<file path="config.mk">
export PLATFORM = ihp-sg13g2
export DESIGN_NAME = serial_adder
export DESIGN_NICKNAME = d
export VERILOG_FILES = /design/src/rtl/serial_adder.sv
export SDC_FILE = /design/constraint.sdc
export NUM_CORES = 1
export LEC_CHECK = 0
export BUFFER_PORTS_ARGS = -buffer_cell sg13g2_buf_2
export CAP_MARGIN = 25
export CELL_PAD_IN_SITES_DETAIL_PLACEMENT = 2
export CELL_PAD_IN_SITES_GLOBAL_PLACEMENT = 2
export CORE_ASPECT_RATIO = 1.25
export CORE_MARGIN = 30
export CORE_UTILIZATION = 40
export DETAILED_ROUTE_END_ITERATION = 12
export HOLD_SLACK_MARGIN = 0.05
export PLACE_DENSITY = 0.92
export SYNTH_ARGS = -nofsm -noshare
export SYNTH_HDL_FRONTEND = slang
export SYNTH_SLANG_ARGS = --single-unit
</file>
<file path="constraint.sdc">
create_clock -name clk -period 2.6 [get_ports clk]
set_clock_uncertainty 0.1 [all_clocks]
set_input_delay 0.26 -clock clk [delete_from_list [all_inputs] [get_ports clk]]
set_output_delay 0.26 -clock clk [all_outputs]
set_load 0.01 [all_outputs]
</file>
<file path="src/rtl/serial_adder.sv">
// Bit-serial adder: one full_adder cell walks two captured operands LSB-first,
// producing the registered WIDTH-bit sum and carry-out with a one-cycle done pulse.

module full_adder (
  input  logic Ain,
  input  logic Bin,
  input  logic Cin,
  output logic Sout,
  output logic Cout
);
  assign Sout = Ain ^ Bin ^ Cin;
  assign Cout = (Ain & Bin) | (Ain & Cin) | (Bin & Cin);
endmodule

module serial_adder #(
  parameter int WIDTH = 8
) (
  input  logic             clk,
  input  logic             reset,
  input  logic             start,
  input  logic [WIDTH-1:0] a_in,
  input  logic [WIDTH-1:0] b_in,
  input  logic             cin,
  output logic             busy,
  output logic             done,
  output logic [WIDTH-1:0] sum,
  output logic             cout
);
  localparam int CNT_W = $clog2(WIDTH);

  typedef enum logic {IDLE, SHIFT} state_t;

  state_t           state, state_next;
  logic [WIDTH-1:0] a_sh, a_sh_next;
  logic [WIDTH-1:0] b_sh, b_sh_next;
  logic [WIDTH-1:0] s_sh, s_sh_next;
  logic [WIDTH-1:0] sum_next;
  logic [CNT_W-1:0] cnt, cnt_next;
  logic             carry, carry_next;
  logic             cout_next, busy_next, done_next;
  logic             fa_sum, fa_cout;

  full_adder u_fa (
    .Ain  (a_sh[0]),
    .Bin  (b_sh[0]),
    .Cin  (carry),
    .Sout (fa_sum),
    .Cout (fa_cout)
  );

  always_comb begin
    state_next = state;
    a_sh_next  = a_sh;
    b_sh_next  = b_sh;
    s_sh_next  = s_sh;
    sum_next   = sum;
    cnt_next   = cnt;
    carry_next = carry;
    cout_next  = cout;
    busy_next  = busy;
    done_next  = 1'b0;
    case (state)
      IDLE: begin
        if (start) begin
          a_sh_next  = a_in;
          b_sh_next  = b_in;
          carry_next = cin;
          cnt_next   = '0;
          busy_next  = 1'b1;
          state_next = SHIFT;
        end
      end
      SHIFT: begin
        // Sum bits enter at the MSB so after WIDTH shifts bit 0 sits at the LSB.
        s_sh_next  = {fa_sum, s_sh[WIDTH-1:1]};
        carry_next = fa_cout;
        a_sh_next  = a_sh >> 1;
        b_sh_next  = b_sh >> 1;
        cnt_next   = cnt + 1'b1;
        if (cnt == CNT_W'(WIDTH - 1)) begin
          sum_next   = {fa_sum, s_sh[WIDTH-1:1]};
          cout_next  = fa_cout;
          done_next  = 1'b1;
          busy_next  = 1'b0;
          state_next = IDLE;
        end
      end
      default: state_next = IDLE;
    endcase
  end

  always_ff @(posedge clk) begin
    if (reset) begin
      state <= IDLE;
      a_sh  <= '0;
      b_sh  <= '0;
      s_sh  <= '0;
      sum   <= '0;
      cnt   <= '0;
      carry <= 1'b0;
      cout  <= 1'b0;
      busy  <= 1'b0;
      done  <= 1'b0;
    end else begin
      state <= state_next;
      a_sh  <= a_sh_next;
      b_sh  <= b_sh_next;
      s_sh  <= s_sh_next;
      sum   <= sum_next;
      cnt   <= cnt_next;
      carry <= carry_next;
      cout  <= cout_next;
      busy  <= busy_next;
      done  <= done_next;
    end
  end
endmodule
</file>
==> implementation parameters, run 1 <==
Parameter                              Value

Timing
  Fin crit share ... 0.5043
  Relative max-transition margin ... 0.9148
  Max-fanout violation count ... 0
  Final setup margin ... 1.289 ns
  Measured slew at the worst slew-check pin ... 0.2135 ns
  Count of endpoints failing hold in the final timing report ... 0
  Minimum clock period after layout ... 1.311 ns
  RSZ-0062 raised after global routing ... false
  Pins Over Slew Limit ... 0
  Setup violators final ... 0
  Max Freq ... 762.6 MHz
  Setup_tns ... 0 ns

Placement
  Pre-CTS setup slack ... 1.317 ns
  Final GP Congestion ... 0.5043
  Instance count after placement with tap cells included ... 254
  Placed standard-cell area ... 3819 um2
  Detailed placer's ending HPWL ... 5248 um
  Port Buf Inserts ... 30

CTS
  Skew-Pair Late Insertion Delay ... 0.23 ns
  Number of buffers on the longest clock path ... 2
  Clock root buffer master ... sg13g2_buf_4
  Buffers inserted during post-CTS setup optimization ... 0
  CTS HTree Levels ... 3
  CTS resizes ... 0
  Clock tree from TritonCTS ... built
  Number of hold buffers added after CTS ... 0
  Clock Sink Count ... 39
  Clock-pin slew on the worst setup and hold paths ... 0.04 ns
  CTS Buf Count ... 9

Detailed routing
  Count of TritonRoute iterations in the first routing pass ... 4
  Vias after detailed routing ... 1362
  Detailed-route vias per instance ... 5.159
  Final WL ... 6604 um
  Number of nets still failing antenna checks after routing ... 0
  DRT iter0 DRCs ... 47
  Wire per inst ... 25.02 um
  DRC violations left ... 0

Global route
  Initial antenna violation count ... 0
  Maximum number of pins on one net before global-route repair ... 9
  First-pass GRT wire length ... 10530 um
  Vias in the first global route ... 1549
  Overflow after GRT ... 0
  Total global routing track utilization ... 0.04263

Final layout
  Filler cells ... 519
  Number of antenna cells inserted ... 0
  Net count of the finished layout ... 285
  Footprint of the flip-flops and latches ... 1911 um2
  Finished layout cell area ... 3955 um2
  Multi-input logic area ... 1183 um2
  Share of final-layout standard cells stronger than drive strength 1 ... 0.1553
  Non-Filler Instances ... 264
  Area added between synthesis and finish ... 21.25%

Die
  Number of tap instances ... 0
  Overall die area ... 22660 um2
  Effective utilization at floorplan ... 0.4141
  Core Rows ... 26
  Die Ht ... 161.0 um
  Area of the placeable core ... 7878 um2
  Horizontal die dimension ... 140.8 um
  Count of pins on the block boundary ... 31

Synth
  Number of instances in the synthesized netlist ... 182
  Sequential fraction of the synthesis area ... 0.5857
  Multiplexer share of the synthesized area ... 0.08343
  Most frequent cells after synthesis ... sg13g2_nand2_1 (44), sg13g2_dfrbpq_1 (39), sg13g2_a21oi_1 (28), sg13g2_mux2_1 (15), sg13g2_inv_1 (10)
  Leading register cell type out of synthesis ... sg13g2_dfrbpq_1
  Flip-flop and latch count after synthesis ... 39
  Largest area contributor in the netlist ... sg13g2_dfrbpq_1
  Post-synthesis share of cell area spent on xor and xnor gates ... 0.01780
  Largest family of logic cells by synthesized area ... simple AND/OR/NAND/NOR gates
  Synthesized-area fraction occupied by and/or/nand/nor cells ... 0.1474
  Cell with the most instances after synthesis ... sg13g2_nand2_1
  Warnings, synthesis ... 1
  Cells taking the most area after synthesis ... sg13g2_dfrbpq_1 (59%), sg13g2_nand2_1 (9.8%), sg13g2_mux2_1 (8.3%)
  Complex-gate fraction of the synthesized area ... 0.1139
  Avg Synthesized Cell Area ... 17.92 um2
  Netlist area before placement ... 3262 um2
  Post-synthesis cell type count ... 23
  Top-area cell type share of the netlist area ... 0.5857

Hold path
  Worst hold stages ... 2
  HP Class ... in -> reg

Critical path
  Critical path endpoint category ... register
  Endpoint required time on the critical path ... 2.61 ns
  Critical Path, Cell by Cell ... buf_1, buf_1, inv_1, buf_1, mux2_1, nor2_1
  Buffering stage count on the worst path with inverters included ... 4
  Stage delay of the slowest cell on the critical path ... 0.20 ns
  Gate family responsible for the most delay along the worst path ... buffers and inverters
  Worst-path fanout max ... 8
  Kind of critical path ... reg -> reg
  Worst path arrival time ... 1.32 ns
  Most frequent cell on the critical path ... sg13g2_buf_1
  Critical path launch point type ... register
  Number of cells on the critical path ... 6
  Worst Reg2Reg Path Length in Cells ... 6
  Critical Path Slowest Stage Cell ... sg13g2_buf_1

Power
  Peak supply drop ... 4136 uV
  Power Dens Cells ... 298.3 nW/um2
  Leakage power of the design ... 253.1 nW

Run status
  Result of the run ... finished, final reports clean

Run
  Max-capacitance violation count ... 0
[stage by stage]
step / power [mW] / utilization / hold slack, ns
after detailed placement: 0.9297 / 0.4848 / 0.1786
final: 1.180 / 0.5021 / 0.09784
after floorplan: 0.9039 / - / 0.1740
after CTS: 1.190 / 0.5021 / 0.08845
after global routing: 1.220 / 0.5021 / 0.07513
after global placement: 0.9266 / 0.4848 / 0.1781
[path summary, 6_finish.rpt]
kind            end  start  slack (ns)
min reg2reg    busy   busy        0.19
min          cnt[1]  reset         0.1
max           carry  state        1.29
max reg2reg   carry  state        1.29
[kinds of logic (layout without fill, tap and decap cells)]
logic type | after synthesis | count (layout)
flip-flops | 39 | 39
AO/OA/AOI/OAI | 39 | 39
AND/OR/NAND/NOR | 62 | 62
multiplexers | 15 | 15
other | 1 | 39
XOR/XNOR | 4 | 4
buffers and inverters | 22 | 66
[per-layer routing]
layer | wire [um] | track usage | part of all wire
Metal3 | 2590 | 0.06282 | 0.39
Metal2 | 3998 | 0.1128 | 0.61
Metal4 | 15 | 0 | 0.0023
Metal5 | 0 | 0 | 0
[cell type report]
cell class                 instances  share of cell area
multi-input combinational        120              0.2991
clock buffer                       9             0.03303
clock inverter                     1            0.001376
tie                               39             0.07156
inverter                          11             0.01560
sequential                        39              0.4830
timing repair buffer              45             0.09633
[cells in the final DEF (no fill, tap or decap), drive strengths merged]
cell	instances
nand4	1
dfrbpq	39
nand3	3
buf	54
a21oi	28
nand2b	1
xor2	1
nor2	4
a21o	1
nand2	44
nor2b	4
xnor2	3
a22oi	8
nor3	2
inv	12
o21ai	2
mux2	15
tiehi	39
and2	3
[where the power goes]
group,switching (mW),internal [mW]
sequential,0.00867,0.834
clock,0.130,0.128
combinational,0.0440,0.0346
[registers in the layout, summed over array words and instances, names as in the netlist]
signal / flops
carry: 1
a_sh: 8
done: 1
s_sh: 7
b_sh: 8
cout: 1
cnt: 3
state: 1
sum: 8
busy: 1
Note: power is estimated with default switching activity, not from simulation.
==> inputs of run 2 (changes only) <==
--- a/config.mk
+++ b/config.mk
@@ -5,16 +5,17 @@
 export SDC_FILE = /design/constraint.sdc
 export NUM_CORES = 1
 export LEC_CHECK = 0
+export ABC_AREA = 1
 export BUFFER_PORTS_ARGS = -buffer_cell sg13g2_buf_2
 export CAP_MARGIN = 25
 export CELL_PAD_IN_SITES_DETAIL_PLACEMENT = 2
 export CELL_PAD_IN_SITES_GLOBAL_PLACEMENT = 2
 export CORE_ASPECT_RATIO = 1.25
 export CORE_MARGIN = 30
-export CORE_UTILIZATION = 40
+export CORE_UTILIZATION = 37
 export DETAILED_ROUTE_END_ITERATION = 12
 export HOLD_SLACK_MARGIN = 0.05
-export PLACE_DENSITY = 0.92
+export PLACE_DENSITY = 0.88
 export SYNTH_ARGS = -nofsm -noshare
 export SYNTH_HDL_FRONTEND = slang
 export SYNTH_SLANG_ARGS = --single-unit
==> constraint.sdc (replaced) <==
create_clock -name clk -period 1.3 [get_ports clk]
set_clock_uncertainty 0.1 [all_clocks]
set_input_delay 0.13 -clock clk [delete_from_list [all_inputs] [get_ports clk]]
set_output_delay 0.13 -clock clk [all_outputs]
set_load 0.01 [all_outputs]
==> run 2 against run 1 <==
- global-route usage shrank 0.052 points
- combinational power grew 120%
- highest routed layer unchanged
- largest cell class unchanged
- worst hold slack lost 0.019 ns
- synthesized cell count shrank 2.2%
- area after synthesis shrank 5.7%
- die area grew 1.2%
- final cell count grew 6.4%
- maximum frequency grew 8.7%
- register-to-register slack lost 1.2 ns
- sequential cell count is the same
- non-clock buffer count grew 18
- clock power grew 100%
- critical path type unchanged
- largest power group unchanged
==> implementation parameters, run 2 <==
Parameter                              Value

CTS
  Clock-pin slew on the worst setup and hold paths ... 0.04 ns (about the same)
  Buffers inserted during post-CTS setup optimization ... 0 (unchanged)
  CTS HTree Levels ... 3 (unchanged)
  Clock root buffer master ... sg13g2_buf_4
  Clock Sink Count ... 39 (unchanged)
  Clock tree from TritonCTS ... built
  CTS Buf Count ... 9 (unchanged)
  Skew-Pair Late Insertion Delay ... 0.23 ns (about the same)
  Number of buffers on the longest clock path ... 2 (unchanged)

Run status
  Result of the run ... finished, final reports clean

Die
  Area of the placeable core ... 7972 um2 (+1.2%)
  Count of pins on the block boundary ... 31 (unchanged)
  Die Ht ... 162.0 um (+0.62%)
  Horizontal die dimension ... 141.6 um (+0.56%)
  Core Rows ... 26 (unchanged)
  Effective utilization at floorplan ... 0.3860 (-0.02811)
  Number of tap instances ... 0 (unchanged)
  Overall die area ... 22930 um2 (+1.2%)

Detailed routing
  Wire per inst ... 23.72 um (-5.2%)
  DRC violations left ... 0 (unchanged)
  Final WL ... 6665 um (+0.92%)
  DRT iter0 DRCs ... 75 (+60%)
  Detailed-route vias per instance ... 5.036 (-2.4%)
  Count of TritonRoute iterations in the first routing pass ... 4 (unchanged)
  Number of nets still failing antenna checks after routing ... 0 (unchanged)
  Vias after detailed routing ... 1415 (+3.9%)

Critical path
  Stage delay of the slowest cell on the critical path ... 0.37 ns (+0.17 ns)
  Kind of critical path ... reg -> reg
  Critical path endpoint category ... register
  Worst path arrival time ... 1.22 ns (-0.10 ns)
  Number of cells on the critical path ... 4 (-2)
  Gate family responsible for the most delay along the worst path ... buffers and inverters
  Worst Reg2Reg Path Length in Cells ... 4 (-2)
  Buffering stage count on the worst path with inverters included ... 2 (-2)
  Endpoint required time on the critical path ... 1.31 ns (-1.30 ns)
  Worst-path fanout max ... 8 (unchanged)
  Critical Path Slowest Stage Cell ... sg13g2_dlygate4sd3_1
  Critical Path, Cell by Cell ... buf_2, a22oi_1, a21oi_1, dlygate4sd3_1
  Critical path launch point type ... register

Placement
  Detailed placer's ending HPWL ... 4863 um (-7.3%)
  Final GP Congestion ... 0.4986 (-1.1%)
  Port Buf Inserts ... 30 (unchanged)
  Placed standard-cell area ... 3645 um2 (-4.6%)
  Instance count after placement with tap cells included ... 252 (-0.79%)

Hold path
  HP Class ... in -> reg
  Worst hold stages ... 4 (+2)

Final layout
  Most common library cell in the layout ignoring fill and taps ... sg13g2_nand2_1
  Share of final-layout standard cells stronger than drive strength 1 ... 0.1566 (+0.001281)
  Registers with the highest flip-flop counts ... a_sh (8), b_sh (8), sum (8)
  Number of antenna cells inserted ... 0 (unchanged)
  Non-Filler Instances ... 281 (+6.4%)
  Filler cells ... 510 (-1.7%)
  Net count of the finished layout ... 302 (+6.0%)
  Footprint of the flip-flops and latches ... 1911 um2 (unchanged)
  Area added between synthesis and finish ... 33.14%
  Multi-input logic area ... 999.7 um2 (-15%)
  Finished layout cell area ... 4097 um2 (+3.6%)
  Commonest cells after routing, fill and taps aside ... sg13g2_nand2_1 (48), sg13g2_dfrbpq_1 (39), sg13g2_tiehi (39)

Global route
  First-pass GRT wire length ... 10380 um (-1.5%)
  Initial antenna violation count ... 0 (unchanged)
  Overflow after GRT ... 0 (unchanged)
  Maximum number of pins on one net before global-route repair ... 9 (unchanged)
  Vias in the first global route ... 1550 (+0.065%)
  Total global routing track utilization ... 0.04211 (-0.0005216)

Synth
  Post-synthesis cell type count ... 17 (-26%)
  Cells taking the most area after synthesis ... sg13g2_dfrbpq_1 (62%), sg13g2_nand2_1 (11%), sg13g2_a21oi_1 (7.4%)
  Largest area contributor in the netlist ... sg13g2_dfrbpq_1
  Most frequent cells after synthesis ... sg13g2_nand2_1 (48), sg13g2_dfrbpq_1 (39), sg13g2_a21oi_1 (25), sg13g2_a22oi_1 (18), sg13g2_inv_1 (15)
  Top-area cell type share of the netlist area ... 0.6210 (+0.03530)
  Number of instances in the synthesized netlist ... 178 (-2.2%)
  Leading register cell type out of synthesis ... sg13g2_dfrbpq_1
  Cell with the most instances after synthesis ... sg13g2_nand2_1
  Flip-flop and latch count after synthesis ... 39 (unchanged)
  Avg Synthesized Cell Area ... 17.29 um2 (-3.6%)
  Sequential fraction of the synthesis area ... 0.6210 (+0.03530)
  Warnings, synthesis ... 1 (unchanged)
  Netlist area before placement ... 3077 um2 (-5.7%)

Run
  Max-capacitance violation count ... 0 (unchanged)

Power
  Total power after layout ... 2.400 mW (+100%)
  Leakage power of the design ... 256.5 nW (+1.3%)
  Power Dens Cells ... 585.9 nW/um2 (+96%)
  Peak supply drop ... 6395 uV (+55%)

Timing
  Relative max-transition margin ... 0.9281 (+0.01330)
  Count of endpoints failing hold in the final timing report ... 0 (unchanged)
  Max Freq ... 829.1 MHz (+8.7%)
  Setup violators final ... 0 (unchanged)
  Pins Over Slew Limit ... 0 (unchanged)
  Minimum clock period after layout ... 1.206 ns (-0.1051 ns)
  Setup_tns ... 0 ns (unchanged)
  Worst hold slack ... 0.07893 ns (-0.01892 ns)
  RSZ-0062 raised after global routing ... false
  Fin crit share ... 0.9277 (+0.4234)
  Measured slew at the worst slew-check pin ... 0.1802 ns (-0.03336 ns)
  Max-fanout violation count ... 0 (unchanged)
run 2: cell types whose count changed after synthesis, sizes merged, moves of 4 or more:
| cell | previous run | this run |
|---|---|---|
| a22oi | 8 | 18 |
| mux2 | 15 | 0 |
| o21ai | 2 | 8 |
| inv | 11 | 15 |
| nand2 | 44 | 48 |
run 2: path summary, 6_finish.rpt:
kind             end    from  slack [ns]
max          b_sh[5]   state        0.09
min           cnt[1]   start        0.08
max reg2reg  b_sh[5]   state        0.09
min reg2reg   sum[3]  sum[3]        0.19
run 2: timing repair:
item,CTS,global route
resized for setup,0,2
setup endpoints to repair,0,2
hold endpoints to repair,17,0
hold buffers,19,0
run 2: worst reg2reg max path, stage by stage (launching register included):
cell                  delay, ns
sg13g2_dfrbpq_1            0.28
sg13g2_buf_2               0.17
sg13g2_a22oi_1             0.10
sg13g2_a21oi_1             0.07
sg13g2_dlygate4sd3_1       0.37
run 2: cell type report:
class                           count  share of cell area
Multi-Input combinational cell    115              0.2440
Tie cell                           39             0.06909
Timing Repair Buffer               63              0.1674
Inverter                           15             0.01993
Clock inverter                      1            0.001329
Clock buffer                        9             0.03189
Sequential cell                    39              0.4663
run 2: routing by layer:
| metal | wire length, um | GRT usage |
|---|---|---|
| Metal4 | 44 | 0 |
| Metal5 | 0 | 0 |
| Metal3 | 2517 | 0.05548 |
| Metal2 | 4103 | 0.1200 |
run 2: cell families (layout without fill, tap and decap cells):
group | count (synthesis) | in the layout | share of synthesized area
AND/OR/NAND/NOR | 63 | 63 | 0.1581
AO/OA/AOI/OAI | 51 | 51 | 0.1608
flip-flops | 39 | 39 | 0.6210
buffers and inverters | 23 | 88 | 0.05308
other | 1 | 39 | 0.002359
XOR/XNOR | 1 | 1 | 0.004718
run 2: report_power, final:
part           switching (mW)  internal [mW]
Sequential             0.0226           1.68
Combinational          0.0935         0.0814
Clock                   0.264          0.256
Total                   0.380           2.02
run 2: metrics by stage:
| step | util | setup slack (ns) |
|---|---|---|
| floorplan | - | 0.4271 |
| global placement | 0.4572 | 0.2492 |
| detailed placement | 0.4572 | 0.1512 |
| CTS | 0.5132 | 0.03964 |
| global route | 0.5139 | 0.02410 |
| finish | 0.5139 | 0.09393 |
==> inputs of run 3 (changes only) <==
==> constraint.sdc (replaced) <==
create_clock -name clk -period 1.26 [get_ports clk]
set_clock_uncertainty 0.1 [all_clocks]
set_input_delay 0.126 -clock clk [delete_from_list [all_inputs] [get_ports clk]]
set_output_delay 0.126 -clock clk [all_outputs]
set_load 0.01 [all_outputs]
==> run 3 against run 2 <==
- sequential power increased by 3%
- sequential share of layout area increased by 0.42 points
- worst hold slack lost 0.022 ns
- combinational power hardly changed
- critical path type unchanged
- highest routed layer unchanged
==> implementation parameters, run 3 (synthesized netlist as in run 2, its figures left out) <==
Parameter                              Value

Placement
  Detailed placer's ending HPWL ... 4868 um (+0.10%)
  Final GP Congestion ... 0.4981 (-0.10%)
  Port Buf Inserts ... 30 (unchanged)

Hold path
  HP Class ... in -> reg

Critical path
  Most frequent cell on the critical path ... sg13g2_nand2_1
  Kind of critical path ... reg -> reg
  Critical path launch point type ... register
  Stage delay of the slowest cell on the critical path ... 0.26 ns (-0.11 ns)
  Critical Path, Cell by Cell ... nand3_1, nor3_2, buf_1, nand2_1, nand2_1
  Worst path arrival time ... 1.12 ns (-0.10 ns)
  Critical path endpoint category ... register
  Buffering stage count on the worst path with inverters included ... 1 (-1)
  Worst-path fanout max ... 8 (unchanged)
  Endpoint required time on the critical path ... 1.26 ns (-0.05 ns)
  Gate family responsible for the most delay along the worst path ... simple AND/OR/NAND/NOR gates
  Critical Path Slowest Stage Cell ... sg13g2_dfrbpq_1

CTS
  Clock Sink Count ... 39 (unchanged)
  Buffers inserted during post-CTS setup optimization ... 0 (unchanged)
  Number of buffers on the longest clock path ... 2 (unchanged)
  CTS Buf Count ... 9 (unchanged)
  Clock-pin slew on the worst setup and hold paths ... 0.04 ns (about the same)
  CTS HTree Levels ... 3 (unchanged)
  Skew-Pair Late Insertion Delay ... 0.23 ns (about the same)
  Clock root buffer master ... sg13g2_buf_4
  Clock tree from TritonCTS ... built
  CTS resizes ... 0 (unchanged)

Global route
  Overflow after GRT ... 0 (unchanged)
  Total global routing track utilization ... 0.04150 (-0.0006109)
  First-pass GRT wire length ... 10410 um (+0.35%)
  Vias in the first global route ... 1585 (+2.3%)
  Initial antenna violation count ... 0 (unchanged)
  Maximum number of pins on one net before global-route repair ... 9 (unchanged)

Final layout
  Number of antenna cells inserted ... 0 (unchanged)
  Commonest cells after routing, fill and taps aside ... sg13g2_nand2_1 (48), sg13g2_dfrbpq_1 (39), sg13g2_tiehi (39)
  Area added between synthesis and finish ... 31.96%
  Share of final-layout standard cells stronger than drive strength 1 ... 0.1541 (-0.002462)
  Multi-input logic area ... 996.1 um2 (-0.36%)
  Registers with the highest flip-flop counts ... a_sh (8), b_sh (8), sum (8)
  Net count of the finished layout ... 300 (-0.66%)
  Most common library cell in the layout ignoring fill and taps ... sg13g2_nand2_1
  Filler cells ... 523 (+2.5%)
  Footprint of the flip-flops and latches ... 1911 um2 (unchanged)

Detailed routing
  Final WL ... 6526 um (-2.1%)
  Wire per inst ... 23.39 um (-1.4%)
  DRC violations left ... 0 (unchanged)
  Count of TritonRoute iterations in the first routing pass ... 4 (unchanged)
  Detailed-route vias per instance ... 5.111 (+1.5%)
  Vias after detailed routing ... 1426 (+0.78%)
  Number of nets still failing antenna checks after routing ... 0 (unchanged)
  DRT iter0 DRCs ... 56 (-25%)

Die
  Area of the placeable core ... 7972 um2 (unchanged)
  Die Ht ... 162.0 um (unchanged)
  Overall die area ... 22930 um2 (unchanged)
  Core Rows ... 26 (unchanged)
  Effective utilization at floorplan ... 0.3860 (unchanged)
  Count of pins on the block boundary ... 31 (unchanged)
  Horizontal die dimension ... 141.6 um (unchanged)
  Number of tap instances ... 0 (unchanged)

Timing
  Max Freq ... 897.0 MHz (+8.2%)
  Fin crit share ... 0.8848 (-0.04296)
  Minimum clock period after layout ... 1.115 ns (-0.09124 ns)
  Relative max-transition margin ... 0.9310 (+0.002850)
  Worst hold slack ... 0.05706 ns (-0.02186 ns)
  Count of endpoints failing hold in the final timing report ... 0 (unchanged)
  RSZ-0062 raised after global routing ... false
  Setup_tns ... 0 ns (unchanged)
  Max-fanout violation count ... 0 (unchanged)
  Pins Over Slew Limit ... 0 (unchanged)
  Measured slew at the worst slew-check pin ... 0.1730 ns (-0.007146 ns)
  Setup violators final ... 0 (unchanged)

Run status
  Result of the run ... finished, final reports clean

Power
  Power Dens Cells ... 609.0 nW/um2 (+3.9%)
  Peak supply drop ... 5601 uV (-12%)
  Leakage power of the design ... 256.0 nW (-0.20%)

Run
  Max-capacitance violation count ... 0 (unchanged)
==> run 3: worst reg2reg max path, stage delays in order (launching register included) <==
cell and delay (ns):
sg13g2_dfrbpq_1 0.26, sg13g2_nand3_1 0.18, sg13g2_nor3_2 0.14, sg13g2_buf_1 0.18
sg13g2_nand2_1 0.09, sg13g2_nand2_1 0.05
==> run 3: path summary, 6_finish.rpt <==
path                             start      to  slack [ns]  depth (start not counted)
worst max-delay path             state  sum[3]        0.15                          5
worst min-delay path               cin   carry        0.06                          3
worst max register to register   state  sum[3]        0.15                          5
worst min register to register  sum[2]  sum[2]        0.19                          2
==> run 3: metal layers <==
metal / vias to the layer above / wire length (um) / global-route usage
Metal3: 14 / 2525 / 0.05983
Metal1: 792 / - / -
Metal5: - / 0 / 0
Metal2: 620 / 3962 / 0.1117
Metal4: 0 / 38 / 0
==> run 3: layout make-up <==
class	count	area share
Tie cell	39	0.06971
Sequential cell	39	0.4705
Clock buffer	9	0.03217
Timing Repair Buffer	61	0.1609
Inverter	15	0.02011
Multi-Input combinational cell	115	0.2453
Clock inverter	1	0.001340
==> run 3: report_power, final <==
group | internal (mW) | switching (mW)
Clock | 0.264 | 0.274
Sequential | 1.74 | 0.0238
Combinational | 0.0800 | 0.0950
Total | 2.08 | 0.392
==> run 3: metrics by stage <==
stage	total power [mW]	setup WS (ns)	cell area [um2]	util	cells
global placement	1.912	0.2248	3647	0.4574	252
global route	2.558	0.01509	4061	0.5093	279
finish	2.473	0.1452	4061	0.5093	279
detailed placement	1.918	0.1294	3647	0.4574	252
floorplan	1.864	0.3871	3353	-	216
CTS	2.482	0.1119	4061	0.5093	279
==> run 3: repair_timing <==
action / CTS / global route
hold buffers: 17 / 0
setup endpoints to repair: 0 / 0
endpoints found under the hold margin: 16 / 0
